--- src/rtl/pwm_pkg.sv ---
// -----------------------------------------------------------------------------
// pwm_pkg
// Shared definitions for the multi-channel PWM peripheral: the per-channel
// register offsets, the bit positions inside the control and status registers,
// and a helper that sizes the peripheral's byte-address window.
// -----------------------------------------------------------------------------
package pwm_pkg;

    // Byte offsets of the four registers inside one channel's 8-byte slot.
    typedef enum logic [2:0] {
        REG_MAX  = 3'd0,
        REG_THR  = 3'd2,
        REG_CTRL = 3'd4,
        REG_STAT = 3'd6
    } regOffset_e;

    // Control register bit positions
    localparam int CTRL_EN      = 0;
    localparam int CTRL_INV     = 1;
    localparam int CTRL_ONESHOT = 2;
    localparam int CTRL_IE      = 3;
    localparam int CTRL_BITS    = 4;

    // Status register bit positions
    localparam int STAT_DONE = 0;
    localparam int STAT_RUN  = 1;
    localparam int STAT_BITS = 2;

    // Threshold value after reset, before truncation to the channel width
    localparam logic [15:0] THR_RESET = 16'h7FFF;

    // Each channel owns 8 bytes, so the window needs 3 offset bits plus
    // enough bits to name every channel (a single channel still needs 3).
    function automatic int chanAddrWidth(input int numCh);
        return 3 + $clog2(numCh);
    endfunction

endpackage

--- src/rtl/pwm_multi_if.sv ---
// -----------------------------------------------------------------------------
// pwm_multi_if
// Minisys-1A style memory-mapped bus as seen by the PWM peripheral.
//   write_enable   : one-cycle write strobe
//   read_enable    : read strobe, data returned one cycle later
//   address        : byte offset inside the peripheral window
//   write_data_in  : write data
//   read_data_out  : registered read data from the peripheral
// The master modport is the CPU side, the slave modport the peripheral side.
// -----------------------------------------------------------------------------
interface pwm_multi_if #(
    parameter int ADDR_W = 5
) ();

    logic              write_enable;
    logic              read_enable;
    logic [ADDR_W-1:0] address;
    logic [15:0]       write_data_in;
    logic [15:0]       read_data_out;

    modport master (
        output write_enable,
        output read_enable,
        output address,
        output write_data_in,
        input  read_data_out
    );

    modport slave (
        input  write_enable,
        input  read_enable,
        input  address,
        input  write_data_in,
        output read_data_out
    );

endinterface

--- src/rtl/pwm_channel.sv ---
// -----------------------------------------------------------------------------
// pwm_channel
// One PWM channel: staging and active period/threshold registers, the period
// counter, control/status registers and the registered waveform output.
//   clock, reset_n : system clock, asynchronous active-low reset
//   i_wrMax        : write strobe for the staging maximum register
//   i_wrThr        : write strobe for the staging threshold register
//   i_wrCtrl       : write strobe for the control register
//   i_wrStat       : write strobe for the status register (write-1-to-clear)
//   i_wdata        : bus write data
//   o_maxStg       : staging maximum, for readback
//   o_thrStg       : staging threshold, for readback
//   o_ctrl         : control register, for readback
//   o_stat         : status register {running, done}, for readback
//   o_pwm          : registered PWM waveform
//   o_irq          : done & ie
// -----------------------------------------------------------------------------
module pwm_channel
    import pwm_pkg::*;
#(
    parameter int WIDTH = 16
) (
    input  logic                 clock,
    input  logic                 reset_n,
    input  logic                 i_wrMax,
    input  logic                 i_wrThr,
    input  logic                 i_wrCtrl,
    input  logic                 i_wrStat,
    input  logic [15:0]          i_wdata,
    output logic [WIDTH-1:0]     o_maxStg,
    output logic [WIDTH-1:0]     o_thrStg,
    output logic [CTRL_BITS-1:0] o_ctrl,
    output logic [STAT_BITS-1:0] o_stat,
    output logic                 o_pwm,
    output logic                 o_irq
);

    localparam logic [WIDTH-1:0] THR_INIT = THR_RESET[WIDTH-1:0];

    logic [WIDTH-1:0]     r_maxStg;
    logic [WIDTH-1:0]     r_thrStg;
    logic [WIDTH-1:0]     r_maxAct;
    logic [WIDTH-1:0]     r_thrAct;
    logic [WIDTH-1:0]     r_count;
    logic [CTRL_BITS-1:0] r_ctrl;
    logic                 r_done;
    logic                 r_pwm;

    logic                 w_en;
    logic                 w_boundary;
    logic                 w_raw;
    logic [WIDTH-1:0]     w_maxStgNext;
    logic [WIDTH-1:0]     w_thrStgNext;

    assign w_en       = r_ctrl[CTRL_EN];
    assign w_boundary = w_en && (r_count == r_maxAct);
    assign w_raw      = (r_count < r_thrAct);

    // The staging value as it will be after this edge. The active registers
    // load from this, so a staging write landing on a period boundary is
    // picked up by the new period straight away.
    assign w_maxStgNext = i_wrMax ? i_wdata[WIDTH-1:0] : r_maxStg;
    assign w_thrStgNext = i_wrThr ? i_wdata[WIDTH-1:0] : r_thrStg;

    // Staging registers are plain bus-written registers.
    always_ff @(posedge clock or negedge reset_n) begin
        if (!reset_n) begin
            r_maxStg <= '1;
            r_thrStg <= THR_INIT;
        end else begin
            r_maxStg <= w_maxStgNext;
            r_thrStg <= w_thrStgNext;
        end
    end

    // Active registers only change at a period boundary so a running waveform
    // never glitches. While disabled they track staging every cycle, which is
    // also what makes an enable write start from the freshest staging values.
    always_ff @(posedge clock or negedge reset_n) begin
        if (!reset_n) begin
            r_maxAct <= '1;
            r_thrAct <= THR_INIT;
        end else if (!w_en || w_boundary) begin
            r_maxAct <= w_maxStgNext;
            r_thrAct <= w_thrStgNext;
        end
    end

    // The counter is parked at 0 while disabled, so the first enabled cycle
    // always starts a fresh period; otherwise it wraps after max_act.
    always_ff @(posedge clock or negedge reset_n) begin
        if (!reset_n) begin
            r_count <= '0;
        end else if (!w_en || w_boundary) begin
            r_count <= '0;
        end else begin
            r_count <= r_count + 1'b1;
        end
    end

    // Control register. A bus write takes priority over the one-shot
    // hardware clear of the enable bit when both happen on the same edge.
    always_ff @(posedge clock or negedge reset_n) begin
        if (!reset_n) begin
            r_ctrl <= '0;
        end else if (i_wrCtrl) begin
            r_ctrl <= i_wdata[CTRL_BITS-1:0];
        end else if (w_boundary && r_ctrl[CTRL_ONESHOT]) begin
            r_ctrl[CTRL_EN] <= 1'b0;
        end
    end

    // Sticky done flag. Setting at a boundary wins over a simultaneous
    // write-1-to-clear so no period completion is ever lost.
    always_ff @(posedge clock or negedge reset_n) begin
        if (!reset_n) begin
            r_done <= 1'b0;
        end else if (w_boundary) begin
            r_done <= 1'b1;
        end else if (i_wrStat && i_wdata[STAT_DONE]) begin
            r_done <= 1'b0;
        end
    end

    // Output flop. When disabled the line rests at the inverted-idle level,
    // so an inverted channel idles high.
    always_ff @(posedge clock or negedge reset_n) begin
        if (!reset_n) begin
            r_pwm <= 1'b0;
        end else begin
            r_pwm <= w_en ? (w_raw ^ r_ctrl[CTRL_INV]) : r_ctrl[CTRL_INV];
        end
    end

    // Readback status word: running simply mirrors the enable bit.
    always_comb begin
        o_stat            = '0;
        o_stat[STAT_DONE] = r_done;
        o_stat[STAT_RUN]  = w_en;
    end

    assign o_maxStg = r_maxStg;
    assign o_thrStg = r_thrStg;
    assign o_ctrl   = r_ctrl;
    assign o_pwm    = r_pwm;
    assign o_irq    = r_done & r_ctrl[CTRL_IE];

endmodule

--- src/rtl/pwm_multi.sv ---
// -----------------------------------------------------------------------------
// pwm_multi
// Multi-channel PWM peripheral on the memory-mapped bus. Decodes the bus
// address into a channel and register, instantiates NUM_CH channels, muxes
// the registered read data and ORs the channel interrupts.
//   clock, reset_n : system clock, asynchronous active-low reset
//   bus            : slave side of the peripheral bus (see pwm_multi_if)
//   pwm_out        : registered per-channel PWM waveforms
//   irq            : OR over channels of (done & ie)
// -----------------------------------------------------------------------------
module pwm_multi
    import pwm_pkg::*;
#(
    parameter int NUM_CH = 4,
    parameter int WIDTH  = 16,
    parameter int ADDR_W = chanAddrWidth(NUM_CH)
) (
    input  logic              clock,
    input  logic              reset_n,
    pwm_multi_if.slave        bus,
    output logic [NUM_CH-1:0] pwm_out,
    output logic              irq
);

    logic [ADDR_W-1:0]    w_chField;
    logic [2:0]           w_regOff;
    logic                 w_offOk;
    logic [15:0]          w_rdData;
    logic [15:0]          r_rdData;

    logic [WIDTH-1:0]     w_maxStg [NUM_CH];
    logic [WIDTH-1:0]     w_thrStg [NUM_CH];
    logic [CTRL_BITS-1:0] w_ctrl   [NUM_CH];
    logic [STAT_BITS-1:0] w_stat   [NUM_CH];
    logic [NUM_CH-1:0]    w_pwmVec;
    logic [NUM_CH-1:0]    w_irqVec;

    // Upper address bits pick the channel; a shift rather than a slice keeps
    // the single-channel build (no channel bits at all) legal.
    assign w_chField = bus.address >> 3;
    assign w_regOff  = bus.address[2:0];
    assign w_offOk   = ~bus.address[0];

    // One channel per slot. A channel index beyond NUM_CH never matches any
    // slot, which is what makes those writes vanish.
    for (genvar c = 0; c < NUM_CH; c++) begin : g_ch
        logic w_wrHit;

        assign w_wrHit = bus.write_enable && w_offOk && (w_chField == ADDR_W'(c));

        pwm_channel #(
            .WIDTH (WIDTH)
        ) u_channel (
            .clock    (clock),
            .reset_n  (reset_n),
            .i_wrMax  (w_wrHit && (w_regOff == REG_MAX)),
            .i_wrThr  (w_wrHit && (w_regOff == REG_THR)),
            .i_wrCtrl (w_wrHit && (w_regOff == REG_CTRL)),
            .i_wrStat (w_wrHit && (w_regOff == REG_STAT)),
            .i_wdata  (bus.write_data_in),
            .o_maxStg (w_maxStg[c]),
            .o_thrStg (w_thrStg[c]),
            .o_ctrl   (w_ctrl[c]),
            .o_stat   (w_stat[c]),
            .o_pwm    (w_pwmVec[c]),
            .o_irq    (w_irqVec[c])
        );
    end

    // Read mux. Period and threshold read back their staging copies, and
    // everything narrower than the bus is zero-extended. Odd offsets and
    // unpopulated channels read as zero.
    always_comb begin
        w_rdData = '0;
        for (int c = 0; c < NUM_CH; c++) begin
            if (w_offOk && (w_chField == ADDR_W'(c))) begin
                case (w_regOff)
                    REG_MAX:  w_rdData = 16'(w_maxStg[c]);
                    REG_THR:  w_rdData = 16'(w_thrStg[c]);
                    REG_CTRL: w_rdData = 16'(w_ctrl[c]);
                    REG_STAT: w_rdData = 16'(w_stat[c]);
                    default:  w_rdData = '0;
                endcase
            end
        end
    end

    // Read data is captured on the strobe edge and held until the next read.
    always_ff @(posedge clock or negedge reset_n) begin
        if (!reset_n) begin
            r_rdData <= '0;
        end else if (bus.read_enable) begin
            r_rdData <= w_rdData;
        end
    end

    assign bus.read_data_out = r_rdData;
    assign pwm_out           = w_pwmVec;
    assign irq               = |w_irqVec;

endmodule

--- src/flat_wrapper.sv ---
// flat-port wrapper written by rule: the top's interface ports become plain ports
module pwm_multi_flat import pwm_pkg::*;
#(
    parameter int NUM_CH = 4,
    parameter int WIDTH  = 16,
    parameter int ADDR_W = chanAddrWidth(NUM_CH)
)
  (clock, reset_n, pwm_out, irq, bus_write_enable, bus_read_enable, bus_address, bus_write_data_in, bus_read_data_out);
  pwm_multi_if #(.ADDR_W(ADDR_W)) bus_i ();
  input  logic clock;
  input  logic reset_n;
  output logic [NUM_CH-1:0] pwm_out;
  output logic irq;
  input wire logic [$bits(bus_i.write_enable)-1:0] bus_write_enable;
  input wire logic [$bits(bus_i.read_enable)-1:0] bus_read_enable;
  input wire logic [$bits(bus_i.address)-1:0] bus_address;
  input wire logic [$bits(bus_i.write_data_in)-1:0] bus_write_data_in;
  output wire logic [$bits(bus_i.read_data_out)-1:0] bus_read_data_out;
  assign bus_i.write_enable = bus_write_enable;
  assign bus_i.read_enable = bus_read_enable;
  assign bus_i.address = bus_address;
  assign bus_i.write_data_in = bus_write_data_in;
  assign bus_read_data_out = bus_i.read_data_out;
  pwm_multi #(.NUM_CH(NUM_CH), .WIDTH(WIDTH), .ADDR_W(ADDR_W)) u_core (.clock(clock), .reset_n(reset_n), .bus(bus_i), .pwm_out(pwm_out), .irq(irq));
endmodule
--- config.mk ---
export PLATFORM = ihp-sg13g2
export DESIGN_NAME = pwm_multi_flat
export DESIGN_NICKNAME = d
export VERILOG_FILES = /design/src/rtl/pwm_pkg.sv /design/src/rtl/pwm_multi_if.sv /design/src/rtl/pwm_channel.sv /design/src/rtl/pwm_multi.sv /design/src/flat_wrapper.sv
export SDC_FILE = /design/constraint.sdc
export NUM_CORES = 1
export LEC_CHECK = 0
export ABC_AREA = 1
export CAP_MARGIN = 20
export CORE_UTILIZATION = 54
export DETAILED_ROUTE_END_ITERATION = 8
export DONT_BUFFER_PORTS = 1
export GPL_ROUTABILITY_DRIVEN = 1
export PLACE_DENSITY = 0.8
export SETUP_SLACK_MARGIN = 0.1
export SLEW_MARGIN = 10
export SYNTH_ARGS = -nofsm -noshare
export SYNTH_HDL_FRONTEND = slang
export SYNTH_HIERARCHICAL = 1
export SYNTH_SLANG_ARGS = --single-unit
--- constraint.sdc ---
create_clock -name clock -period 1.8 [get_ports clock]
set_input_delay 0.45 -clock clock [delete_from_list [all_inputs] [get_ports clock]]
set_output_delay 0.45 -clock clock [all_outputs]
set_load 0.05 [all_outputs]
# --- After elaboration in Yosys (flattened, before gate mapping) ---
# Index checks and enable logic that the tools add are counted.
totals:
  reg_bits: 360
  latchBits: 0
  ramBits: 0
  mem_bits_ro: 0
  inputBits: 25
  word_cells: 160
  memories: 0
op_classes:
  n_addsub: 4
  multipliers: 0
  n_div: 0
  magnitude_cmp: 4
  eq_ne: 10
  n_shift: 0
  n_mux: 40
  n_bitwise: 9
  reduce_logical: 56
ops:
  columns: ["cell", "count"]
  rows:
  - ["$mux 16", 16]
  - ["$pmux 16 s4", 4]
  - ["$add 16x1->16 const B", 4]
  - ["$eq 16x16->1", 4]
  - ["$lt 16x16->1", 4]
  - ["$logic_and 1x1->1", 37]
  - ["$mux 1", 20]
  - ["$reduce_bool 2->1", 8]
  - ["$eq 3x3->1 const B", 2]
  - ["$logic_not 5->1", 1]
  - ["$and 1x1->1", 4]
  - ["$eq 2x2->1 const B", 2]
  - ["$logic_not 1->1", 4]
  - ["$logic_or 1x1->1", 4]
  - ["$reduce_or 4->1", 1]
  - ["$xor 1x1->1", 4]
  - ["$eq 3x2->1 const B", 1]
  - ["$logic_not 3->1", 1]
  - ["$eq 2x1->1 const B", 1]
  - ["$not 1->1", 1]

# --- Logic depth before layout (Yosys ltp) ---
# Gate-level depths: netlist of the first run.
depth:
  ltp_word: 7
  depth_mapped: 16

# --- By module ---
# Netlist of the first run, hierarchy kept.
by_module_without_submodules:
  columns: ["mod", "instances", "cells_each", "area_per_inst_um2", "seq_area_each_um2"]
  rows:
  - ["pwm_channel", 4, 464, 7182.9, 4213.0]
  - ["pwm_multi", 1, 382, 4027.2, 783.8]

# --- Worst setup path after synthesis of the first run ---
# Ideal clock, no wire load.
synth_path:
  kind: "input to register"
  from: "input bus_address[0]"
  to: "register u_core.g_ch[0].u_channel.r_thrAct[15]"
  setup_ns: 0.124
  arrival_ns: 1.542
  required_ns: 1.676
  slack_ns: 0.135
  path_stages: 11
  n_path_buf: 3
  cell_sequence: "buf_16 -> nor2_1 -> nand2_2 -> inv_2 -> buf_8 -> nand2_1 -> nor2_1 -> buf_1 -> mux2_1 -> nand2_1 -> o21ai_1"
synth_via:
  elab_chain_len: 5
synth_lines:
  columns: ["item", "line_no", "text"]
  rows:
  - ["start: declaration", "flat_wrapper.sv:16", "input wire logic [$bits(bus_i.address)-1:0] bus_address;"]
  - ["$not 1->1", "pwm_multi.sv:42", "assign w_offOk = ~bus.address[0];"]
  - ["$logic_and 1x1->1 (2 in series)", "pwm_multi.sv:49", "assign w_wrHit = bus.write_enable && w_offOk && (w_chField == ADDR_W'(c));"]
  - ["$logic_and 1x1->1 *", "pwm_multi.sv:57", ".i_wrThr (w_wrHit && (w_regOff == REG_THR)),"]
  - ["$mux 16 *", "pwm_channel.sv:63", "assign w_thrStgNext = i_wrThr ? i_wdata[WIDTH-1:0] : r_thrStg;"]
  - ["via u_core.g_ch[0].u_channel.w_thrStgNext[15]", "pwm_channel.sv:53", "logic [WIDTH-1:0] w_thrStgNext;"]
  - ["end signal: assignment", "pwm_channel.sv:85", "r_thrAct <= w_thrStgNext;"]
  - ["end: declaration", "pwm_channel.sv:43", "logic [WIDTH-1:0] r_thrAct;"]
# The timed path passes the listed nets; every way through them passes the cells marked *.
# A chain may end at the register's enable or synchronous reset.

# --- Worst setup path after layout of the first run ---
layout_path:
  from: "register u_core.g_ch[2].u_channel.r_count[12]"
  to: "register u_core.g_ch[2].u_channel.r_thrAct[13]"
layout_via:
  elab_chain_len: 3
layout_lines:
  columns: ["item", "line_no", "text"]
  rows:
  - ["start: declaration", "pwm_channel.sv:44", "logic [WIDTH-1:0] r_count;"]
  - ["start signal: assignment", "pwm_channel.sv:97", "r_count <= r_count + 1'b1;"]
  - ["$eq 16x16->1", "pwm_channel.sv:56", "assign w_boundary = w_en && (r_count == r_maxAct);"]
  - ["$logic_and 1x1->1", "pwm_channel.sv:56", null]
  - ["$logic_or 1x1->1", "pwm_channel.sv:83", "end else if (!w_en || w_boundary) begin"]
  - ["end signal: assignment", "pwm_channel.sv:85", null]
  - ["end: declaration", "pwm_channel.sv:43", null]
# Every way passes these cells.

==> qor.txt, run 1 <==
worst slack on hold paths = 0.223 ns
Fin. Hold Viols = 0
final design utilization = 0.606
max-cap violation count = 0
Crit path largest cell delay = 0.21 ns
Filler cells = 3026
count of pins over their slew limit = 0
headroom to the max-slew limit = 0.682
Yosys top cell by area = sg13g2_dfrbpq_1
clock-pin transition on the worst setup and hold timing paths = 0.03 ns
detailed-route via count = 15637
leakage component of the power = 1680 nW
mean area per synthesized cell = 14.6 µm²
worst path required time = 2.00 ns
library cells used by synthesis = 32
Core ar. = 59500 µm²
via count of the first global-routing pass = 15157
global placer's final weighted congestion = 0.477
post-detailed-placement half-perimeter wirelength = 49900 µm
Total GRT Usage = 0.110
post-detailed-route wirelength per cell = 28.8 µm
power density over cell area = 610 nW/µm²
multi-input logic area = 12200 µm²
clock root cell = sg13g2_buf_8
FF+latch count, synth = 360
Hold Path Class = in -> reg
Top cell by count, worst path = sg13g2_nand2_1
Peak supply drop = 27.0 mV
initial core utilization = 0.551
well tap count = 0
number of hold buffers added after CTS = 0
Die Width = 281 µm
number of clock buffers inserted by TritonCTS = 54
crit share post-route = 0.888
clock tree from TritonCTS = built
synth top area cells = sg13g2_dfrbpq_1 54%, sg13g2_nand2_1 8.9%, sg13g2_nor2_1 6.5%, sg13g2_inv_1 6.2%, sg13g2_o21ai_1 5.2%
input/output buffers = 0
DIE AREA = 79100 µm²
gr ovfl total = 0
chip height = 281 µm
Synth Warn # = 8
antenna violations before repair = 0
RSZ-0062 raised after global routing = yes
final design instance area without fill = 36000 µm²
total iterations of the first detailed-routing run = 5
Highest Clock Rate = 626 MHz
number of setup violations in the final report = 0
number of sinks driven by the clock tree = 360
I/O pin count = 46
H-tree levels = 3
critical path data arrival time = 1.80 ns
most used flip-flop cell after synthesis = sg13g2_dfrbpq_1
proportion of layout cells with a drive suffix above 1 = 0.0875
syn nets = 2263
maximum number of pins on one net before global-route repair = 361
fraction of synthesized cell area taken by the top area cell type = 0.538
crit path buf inv count = 3
clock latency of the later-clocked register in the worst-skew pair = 0.32 ns
pins over their fanout limit = 0
Netlist Area Pre-Place = 32800 µm²
final antenna diode count = 0
minimum clock period = 1.60 ns
Largest delay share family, worst path = simple AND/OR/NAND/NOR gates
final-stage net count = 2412
number of instances in the synthesized netlist = 2238
Std-Cell Rows = 64
Iter 0 DRT Violations = 1254
setup TNS = 0 ns
crit-path cells = inv_1 -> a22oi_1 -> nand4_1 -> nor4_1 -> nand2_1 -> nand2_1 -> buf_8 -> buf_1 -> mux2_1
Routed Wire Length = 68700 µm
Crit. End Element = flip-flop
Post-DRT Antenna Nets = 0
footprint of the flip-flops and latches = 17700 µm²
skew final = 0.00889 ns
result of the run = complete, no violations
largest buffer count on any clock path = 3
type of origin of the critical path = flip-flop
Remaining DRCs = 0
routed vias/inst = 6.55
total cell area at the placement stage = 33300 µm²
relative area change from synthesis to final layout = 9.91%
transition at the pin with the smallest max-transition slack = 0.797 ns
CP max-delay cell = sg13g2_nor4_1
maximum net fanout on the critical path = 8
Crit Path Class = reg -> reg
wire length of the first global-routing pass = 104000 µm
Seq/Total Area, Yosys = 0.538
cell families (layout without fill, tap and decap cells):
group / Yosys count / count (layout) / share of synthesized area
buffers and inverters: 474 / 624 / 0.0918
AND/OR/NAND/NOR: 972 / 972 / 0.238
multiplexers: 28 / 28 / 0.0155
flip-flops: 360 / 360 / 0.538
AO/OA/AOI/OAI: 396 / 396 / 0.113
XOR/XNOR: 8 / 8 / 0.00354
path summary, 6_finish.rpt:
path	startpoint	to	slack, ns	cells past startpoint
hold / removal	bus_write_data_in[12]	u_core/g_ch[0].u_channel/o_maxStg[12]$_DFF_PN1_	0.22	1
max in group asynchronous	reset_n	u_core/g_ch[1].u_channel/o_thrStg[2]$_DFF_PN1_	0.95	0
hold reg to reg	u_core/g_ch[3].u_channel/r_count[0]$_DFF_PN0_	u_core/g_ch[3].u_channel/r_count[0]$_DFF_PN0_	0.29	1
min in group asynchronous	reset_n	u_core/g_ch[0].u_channel/r_count[5]$_DFF_PN0_	0.34	0
setup reg to reg	u_core/g_ch[2].u_channel/r_count[12]$_DFF_PN0_	u_core/g_ch[2].u_channel/r_thrAct[13]$_DFFE_PN1P_	0.20	9
setup / recovery	u_core/g_ch[2].u_channel/r_count[12]$_DFF_PN0_	u_core/g_ch[2].u_channel/r_thrAct[13]$_DFFE_PN1P_	0.20	9
through the flow:
stage	power (mW)	cells	setup WS [ns]
2_1_floorplan	14.6	2238	0.135
3_3_place_gp	15.3	2306	0.0848
3_5_place_dp	15.4	2306	0.0481
4_1_cts	21.9	2364	0.101
5_1_grt	22.6	2388	0.0772
6_report	21.9	2388	0.202
sequential cells by signal, summed over array words and instances, names as in the netlist:
signal                          cells
u_core/g_ch.u_channel/o_thrStg     64
u_core/g_ch.u_channel/r_maxAct     64
u_core/g_ch.u_channel/r_thrAct     64
u_core/g_ch.u_channel/o_maxStg     64
u_core/g_ch.u_channel/r_done        4
u_core/g_ch.u_channel/o_pwm         4
u_core/g_ch.u_channel/r_count      64
u_core/g_ch.u_channel/o_ctrl       16
u_core/bus.read_data_out           16
layer usage:
metal	vias to the layer above	track usage	routed length [µm]
Metal1	7647	-	-
Metal2	7314	0.276	34200
Metal3	650	0.166	28900
Metal4	26	0.0118	5340
Metal5	-	0.000388	213
cell type report:
cell class                      count  share of cell area
Clock buffer                       57              0.0664
Inverter                          385              0.0599
Multi-Input combinational cell   1404               0.338
Sequential cell                   360               0.490
Timing Repair Buffer              182              0.0452
synthesized netlist by cell type, types with 2 or more instances:
| cell | count |
|---|---|
| sg13g2_a22oi_1 | 51 |
| sg13g2_a21oi_2 | 2 |
| sg13g2_nand4_1 | 12 |
| sg13g2_nor4_2 | 4 |
| sg13g2_buf_8 | 8 |
| sg13g2_inv_2 | 6 |
| sg13g2_nand2b_1 | 13 |
| sg13g2_inv_8 | 4 |
| sg13g2_buf_2 | 11 |
| sg13g2_o21ai_1 | 188 |
| sg13g2_nor4_1 | 12 |
| sg13g2_mux2_1 | 28 |
| sg13g2_nor2_1 | 295 |
| sg13g2_nor3_2 | 4 |
| sg13g2_nand2_1 | 402 |
| sg13g2_nand3_1 | 39 |
| sg13g2_nor2_2 | 27 |
| sg13g2_dfrbpq_1 | 360 |
| sg13g2_xnor2_1 | 8 |
| sg13g2_buf_1 | 67 |
| sg13g2_a21oi_1 | 152 |
| sg13g2_nor2b_1 | 47 |
| sg13g2_a21o_1 | 3 |
| sg13g2_nor3_1 | 86 |
| sg13g2_inv_1 | 375 |
| sg13g2_nand2_2 | 28 |
timing repair:
action / CTS / global route
setup buffers: 1 / 24
resized for setup: 1 / 30
pin swaps: 1 / 20
setup endpoints to repair: 2 / 144
cell usage in the layout, fill, tap and decap left out, types with 48 or more instances in the layout:
| cell type | instances |
|---|---|
| sg13g2_a21oi_1 | 152 |
| sg13g2_a22oi_1 | 51 |
| sg13g2_buf_1 | 126 |
| sg13g2_buf_16 | 48 |
| sg13g2_dfrbpq_1 | 348 |
| sg13g2_inv_1 | 375 |
| sg13g2_nand2_1 | 398 |
| sg13g2_nor2_1 | 295 |
| sg13g2_nor3_1 | 86 |
| sg13g2_o21ai_1 | 188 |
where the power goes:
group | internal, mW | switching, mW
clock | 4.22 | 2.29
combinational | 0.811 | 1.37
sequential | 12.6 | 0.613
total | 17.7 | 4.28
No activity file was read; power rests on OpenSTA's default activity.
==> run 2, diff against run 1 <==
--- a/config.mk
+++ b/config.mk
@@ -5,7 +5,6 @@
 export SDC_FILE = /design/constraint.sdc
 export NUM_CORES = 1
 export LEC_CHECK = 0
-export ABC_AREA = 1
 export CAP_MARGIN = 20
 export CORE_UTILIZATION = 54
 export DETAILED_ROUTE_END_ITERATION = 8
==> qor.txt, run 2 <==
Crit Path Class = reg -> reg
total iterations of the first detailed-routing run = 5
chip height = 281 µm
gr ovfl total = 0
crit share post-route = 0.853
Iter 0 DRT Violations = 871
setup TNS = 0 ns
RSZ-0062 raised after global routing = no
clock tree from TritonCTS = built
post-route Metal2 wirelength = 31300 µm
pins over their fanout limit = 0
commonest cells after routing, fill and taps aside = 360 x sg13g2_dfrbpq_1, 299 x sg13g2_mux2_1, 215 x sg13g2_inv_1
cell types with the highest counts after synthesis = 360 x sg13g2_dfrbpq_1, 299 x sg13g2_mux2_1, 215 x sg13g2_inv_1
non-filler cells, final = 1690
most frequent cell after synthesis = sg13g2_dfrbpq_1
Seq/Total Area, Yosys = 0.541
H-tree levels = 3
post-cts gate resize count = 0
post-detailed-placement half-perimeter wirelength = 43400 µm
Post-DRT Antenna Nets = 0
maximum number of pins on one net before global-route repair = 361
Metal2 Resource Use GR = 0.247
Std-Cell Rows = 64
Metal4 Use GR = 0.00296
clock-pin transition on the worst setup and hold timing paths = 0.03 ns
Crit path largest cell delay = 0.25 ns
Fin. Hold Viols = 0
DIE AREA = 78700 µm²
well tap count = 0
total cell area at the placement stage = 32300 µm²
number of sinks driven by the clock tree = 360
minimum clock period = 1.54 ns
final antenna diode count = 0
Routed Wire Length = 60700 µm
Crit. End Element = flip-flop
syn nets = 1656
Filler cells = 2844
final-stage net count = 1714
Peak supply drop = 8.88 mV
cell total after placement = 1631
post-detailed-route wirelength per cell = 35.9 µm
transition at the pin with the smallest max-transition slack = 0.393 ns
Core ar. = 59300 µm²
global placer's final weighted congestion = 0.504
global routing usage on Metal3 = 0.160
type of origin of the critical path = flip-flop
crit path buf inv count = 2
number of instances in the synthesized netlist = 1631
count of pins over their slew limit = 0
Highest Clock Rate = 651 MHz
result of the run = complete, no violations
synth top area cells = sg13g2_dfrbpq_1 54%, sg13g2_mux2_1 17%, sg13g2_xnor2_1 4.1%, sg13g2_inv_1 3.6%, sg13g2_nor2_1 3.3%
Netlist Area Pre-Place = 32600 µm²
Metal4 WL post-DR = 2300 µm
final design instance area without fill = 34700 µm²
setup ws final = 0.264 ns
number of setup violations in the final report = 0
Synth Warn # = 8
power density over cell area = 662 nW/µm²
skew final = 0.0166 ns
largest buffer count on any clock path = 3
I/O pin count = 46
leakage component of the power = 1790 nW
maximum net fanout on the critical path = 8
max-cap violation count = 0
FF+latch count, synth = 360
detailed-route via count = 11944
wire length of the first global-routing pass = 91400 µm
most used flip-flop cell after synthesis = sg13g2_dfrbpq_1
number of clock buffers inserted by TritonCTS = 54
worst path required time = 2.00 ns
Hold Path Class = in -> reg
clock latency of the later-clocked register in the worst-skew pair = 0.33 ns
CP max-delay cell = sg13g2_dfrbpq_1
headroom to the max-slew limit = 0.843
Yosys top cell by area = sg13g2_dfrbpq_1
library cells used by synthesis = 34
via count of the first global-routing pass = 12206
antenna violations before repair = 0
Remaining DRCs = 0
Largest delay share family, worst path = simple AND/OR/NAND/NOR gates
critical path data arrival time = 1.74 ns
relative area change from synthesis to final layout = 6.53%
Placement Setup Slack = 0.0745 ns
Metal3 WL post-DR = 26700 µm
clock root cell = sg13g2_buf_8
Die Width = 281 µm
gr busiest metal = Metal2
leading cell type in the layout, fill and taps excluded = sg13g2_dfrbpq_1
mean area per synthesized cell = 20.0 µm²
Total GRT Usage = 0.101
fraction of synthesized cell area taken by the top area cell type = 0.541
crit-path cells = xnor2_1 -> nor4_1 -> nand4_1 -> nand2_2 -> buf_8 -> buf_1 -> mux2_1
input/output buffers = 0
routed vias/inst = 7.07
proportion of layout cells with a drive suffix above 1 = 0.0544
minimum setup slack among reg-to-reg paths = 0.26 ns
initial core utilization = 0.549
[run 2: per-layer routing]
layer / vias up / share of wire
Metal1: 5862 / -
Metal3: 372 / 0.44
Metal4: 22 / 0.038
Metal5: - / 0.0056
Metal2: 5688 / 0.52
[run 2: path summary, 6_finish.rpt]
path | from | end | cells after the start
setup / recovery | u_core/g_ch[2].u_channel/r_count[7]$_DFF_PN0_ | u_core/g_ch[2].u_channel/r_thrAct[13]$_DFFE_PN1P_ | 7
setup reg to reg | u_core/g_ch[2].u_channel/r_count[7]$_DFF_PN0_ | u_core/g_ch[2].u_channel/r_thrAct[13]$_DFFE_PN1P_ | 7
max in group asynchronous | reset_n | u_core/g_ch[3].u_channel/r_maxAct[6]$_DFFE_PN1P_ | 0
hold / removal | bus_read_enable | u_core/bus.read_data_out[15]$_DFFE_PN0P_ | 1
hold reg to reg | u_core/g_ch[0].u_channel/o_ctrl[1]$_DFFE_PN0P_ | u_core/g_ch[0].u_channel/o_pwm$_DFF_PN0_ | 1
min in group asynchronous | reset_n | u_core/g_ch[0].u_channel/r_maxAct[2]$_DFFE_PN1P_ | 0
[run 2: what timing repair did]
action,CTS,global route
setup buffers,0,2
setup endpoints to repair,0,18
hold buffers,0,0
[run 2: cell type report]
cell class | instances | area [µm²] | share of cell area
clock buffer | 57 | 2390 | 0.0689
inverter | 215 | 1170 | 0.0337
multi-input combinational | 985 | 12700 | 0.366
sequential | 360 | 17600 | 0.508
timing repair buffer | 73 | 793 | 0.0228
[run 2: logic make-up (layout without fill, tap and decap cells)]
logic type / count (synthesis) / in the layout / synth area share
AOI/OAI and AO/OA: 158 / 158 / 0.0499
DFF: 360 / 360 / 0.541
and+or+nand+nor: 371 / 371 / 0.0972
xor gates and xnor gates: 148 / 148 / 0.0659
muxes: 308 / 308 / 0.177
buffers and inverters: 286 / 345 / 0.0685
[run 2: power by group]
group / internal (mW) / total [mW] / switching (mW)
clock network: 4.22 / 6.51 / 2.28
logic: 1.50 / 2.59 / 1.09
registers: 12.9 / 13.9 / 0.983
[run 2: per-stage QoR]
step,power (mW),hold WS (ns),util
after floorplan,15.8,0.270,-
after CTS,23.0,0.185,0.585
after global routing,23.6,0.170,0.585
after global placement,16.4,0.301,0.544
final,23.0,0.199,0.585
after detailed placement,16.5,0.298,0.544
==> run 3, diff against run 2 <==
--- a/config.mk
+++ b/config.mk
@@ -6,11 +6,11 @@
 export NUM_CORES = 1
 export LEC_CHECK = 0
 export CAP_MARGIN = 20
-export CORE_UTILIZATION = 54
+export CORE_UTILIZATION = 60
 export DETAILED_ROUTE_END_ITERATION = 8
 export DONT_BUFFER_PORTS = 1
 export GPL_ROUTABILITY_DRIVEN = 1
-export PLACE_DENSITY = 0.8
+export PLACE_DENSITY = 0.86
 export SETUP_SLACK_MARGIN = 0.1
 export SLEW_MARGIN = 10
 export SYNTH_ARGS = -nofsm -noshare
==> qor.txt, run 3 (same netlist as run 2, synthesis figures left out) <==
pins over their fanout limit = 0
Crit. End Element = flip-flop
final design utilization = 0.646
Routed Wire Length = 60800 µm
wire length of the first global-routing pass = 92300 µm
final design instance area without fill = 34600 µm²
setup TNS = 0 ns
Core ar. = 53600 µm²
headroom to the max-slew limit = 0.605
Die Width = 268 µm
maximum number of pins on one net before global-route repair = 361
gr ovfl total = 0
startpoint of the lowest-slack register-to-register path = u_core/g_ch[1].u_channel/r_count[7]$_DFF_PN0_
leakage component of the power = 1440 nW
Iter 0 DRT Violations = 1034
worst slack on hold paths = 0.216 ns
Total GRT Usage = 0.110
transition at the pin with the smallest max-transition slack = 0.992 ns
Hold Path Class = in -> reg
maximum net fanout on the critical path = 8
routed vias/inst = 7.21
footprint of the flip-flops and latches = 17600 µm²
clock tree from TritonCTS = built
chip height = 268 µm
final-stage net count = 1709
global placer's final weighted congestion = 0.534
post-detailed-placement half-perimeter wirelength = 43100 µm
RSZ-0062 raised after global routing = no
post-detailed-route wirelength per cell = 36.1 µm
Post-DRT Antenna Nets = 0
post-cts gate resize count = 0
initial core utilization = 0.608
non-filler cells, final = 1685
type of origin of the critical path = flip-flop
minimum clock period = 1.66 ns
Crit Path Class = reg -> reg
post-layout total power = 22.9 mW
number of sinks driven by the clock tree = 360
clock latency of the later-clocked register in the worst-skew pair = 0.32 ns
critical path data arrival time = 1.85 ns
DIE AREA = 71800 µm²
max-cap violation count = 0
leading cell type in the layout, fill and taps excluded = sg13g2_dfrbpq_1
skew final = 0.00634 ns
total cell area at the placement stage = 32200 µm²
setup ws final = 0.144 ns
input/output buffers = 0
largest buffer count on any clock path = 3
Fin. Hold Viols = 0
Peak supply drop = 8.86 mV
H-tree levels = 3
worst hold start = bus_read_enable
Std-Cell Rows = 61
relative area change from synthesis to final layout = 6.15%
Placement Setup Slack = 0.00889 ns
crit share post-route = 0.920
detailed-route via count = 12157
cell total after placement = 1627
Remaining DRCs = 0
worst path required time = 1.99 ns
power density over cell area = 664 nW/µm²
clock-pin transition on the worst setup and hold timing paths = 0.02 ns
result of the run = complete, no violations
number of setup violations in the final report = 0
proportion of layout cells with a drive suffix above 1 = 0.0516
Highest Clock Rate = 604 MHz
final antenna diode count = 0
total iterations of the first detailed-routing run = 5
number of clock buffers inserted by TritonCTS = 54
Setup crit start = u_core/g_ch[1].u_channel/r_count[7]$_DFF_PN0_
Filler cells = 2328
well tap count = 0
commonest cells after routing, fill and taps aside = 360 x sg13g2_dfrbpq_1, 299 x sg13g2_mux2_1, 215 x sg13g2_inv_1
multi-input logic area = 12700 µm²
clock root cell = sg13g2_buf_8
via count of the first global-routing pass = 12202
antenna violations before repair = 0
count of pins over their slew limit = 0
I/O pin count = 46
run 3: timing repair:
action	CTS	global route
hold buffers	0	0
setup buffers	0	1
setup endpoints to repair	0	7
run 3: final cells by class:
cell class,instances,share of cell area
Timing Repair Buffer,68,0.0193
Multi-Input combinational cell,985,0.368
Clock buffer,57,0.0691
Sequential cell,360,0.510
Inverter,215,0.0338
run 3: final timing paths:
kind | to | slack (ns) | depth (start not counted)
max | u_core/g_ch[1].u_channel/r_count[6]$_DFF_PN0_ | 0.14 | 7
min | u_core/bus.read_data_out[15]$_DFFE_PN0P_ | 0.22 | 1
max reg2reg | u_core/g_ch[1].u_channel/r_count[6]$_DFF_PN0_ | 0.14 | 7
min reg2reg | u_core/g_ch[2].u_channel/r_done$_DFFE_PN0P_ | 0.32 | 2
max in group asynchronous | u_core/g_ch[0].u_channel/o_maxStg[6]$_DFF_PN1_ | 0.81 | 0
min in group asynchronous | u_core/g_ch[0].u_channel/r_count[0]$_DFF_PN0_ | 0.30 | 0
run 3: power breakdown:
part / switching (mW) / internal [mW]
clock: 2.23 / 4.22
sequential: 0.984 / 12.9
combinational: 1.13 / 1.48
total: 4.35 / 18.6
run 3: worst max-delay path, cell delays in order (launching register included):
cell and delay [ns]:
sg13g2_dfrbpq_1 0.28, sg13g2_xnor2_1 0.12, sg13g2_nor4_1 0.26, sg13g2_nand4_1 0.23
sg13g2_nand2_2 0.14, sg13g2_buf_1 0.22, sg13g2_buf_1 0.21, sg13g2_nor2_1 0.07
run 3: metal layers:
metal	part of all wire	wire length, µm	track usage
Metal5	0.0034	206	0
Metal4	0.057	3450	0.00658
Metal3	0.44	26500	0.171
Metal2	0.50	30600	0.272
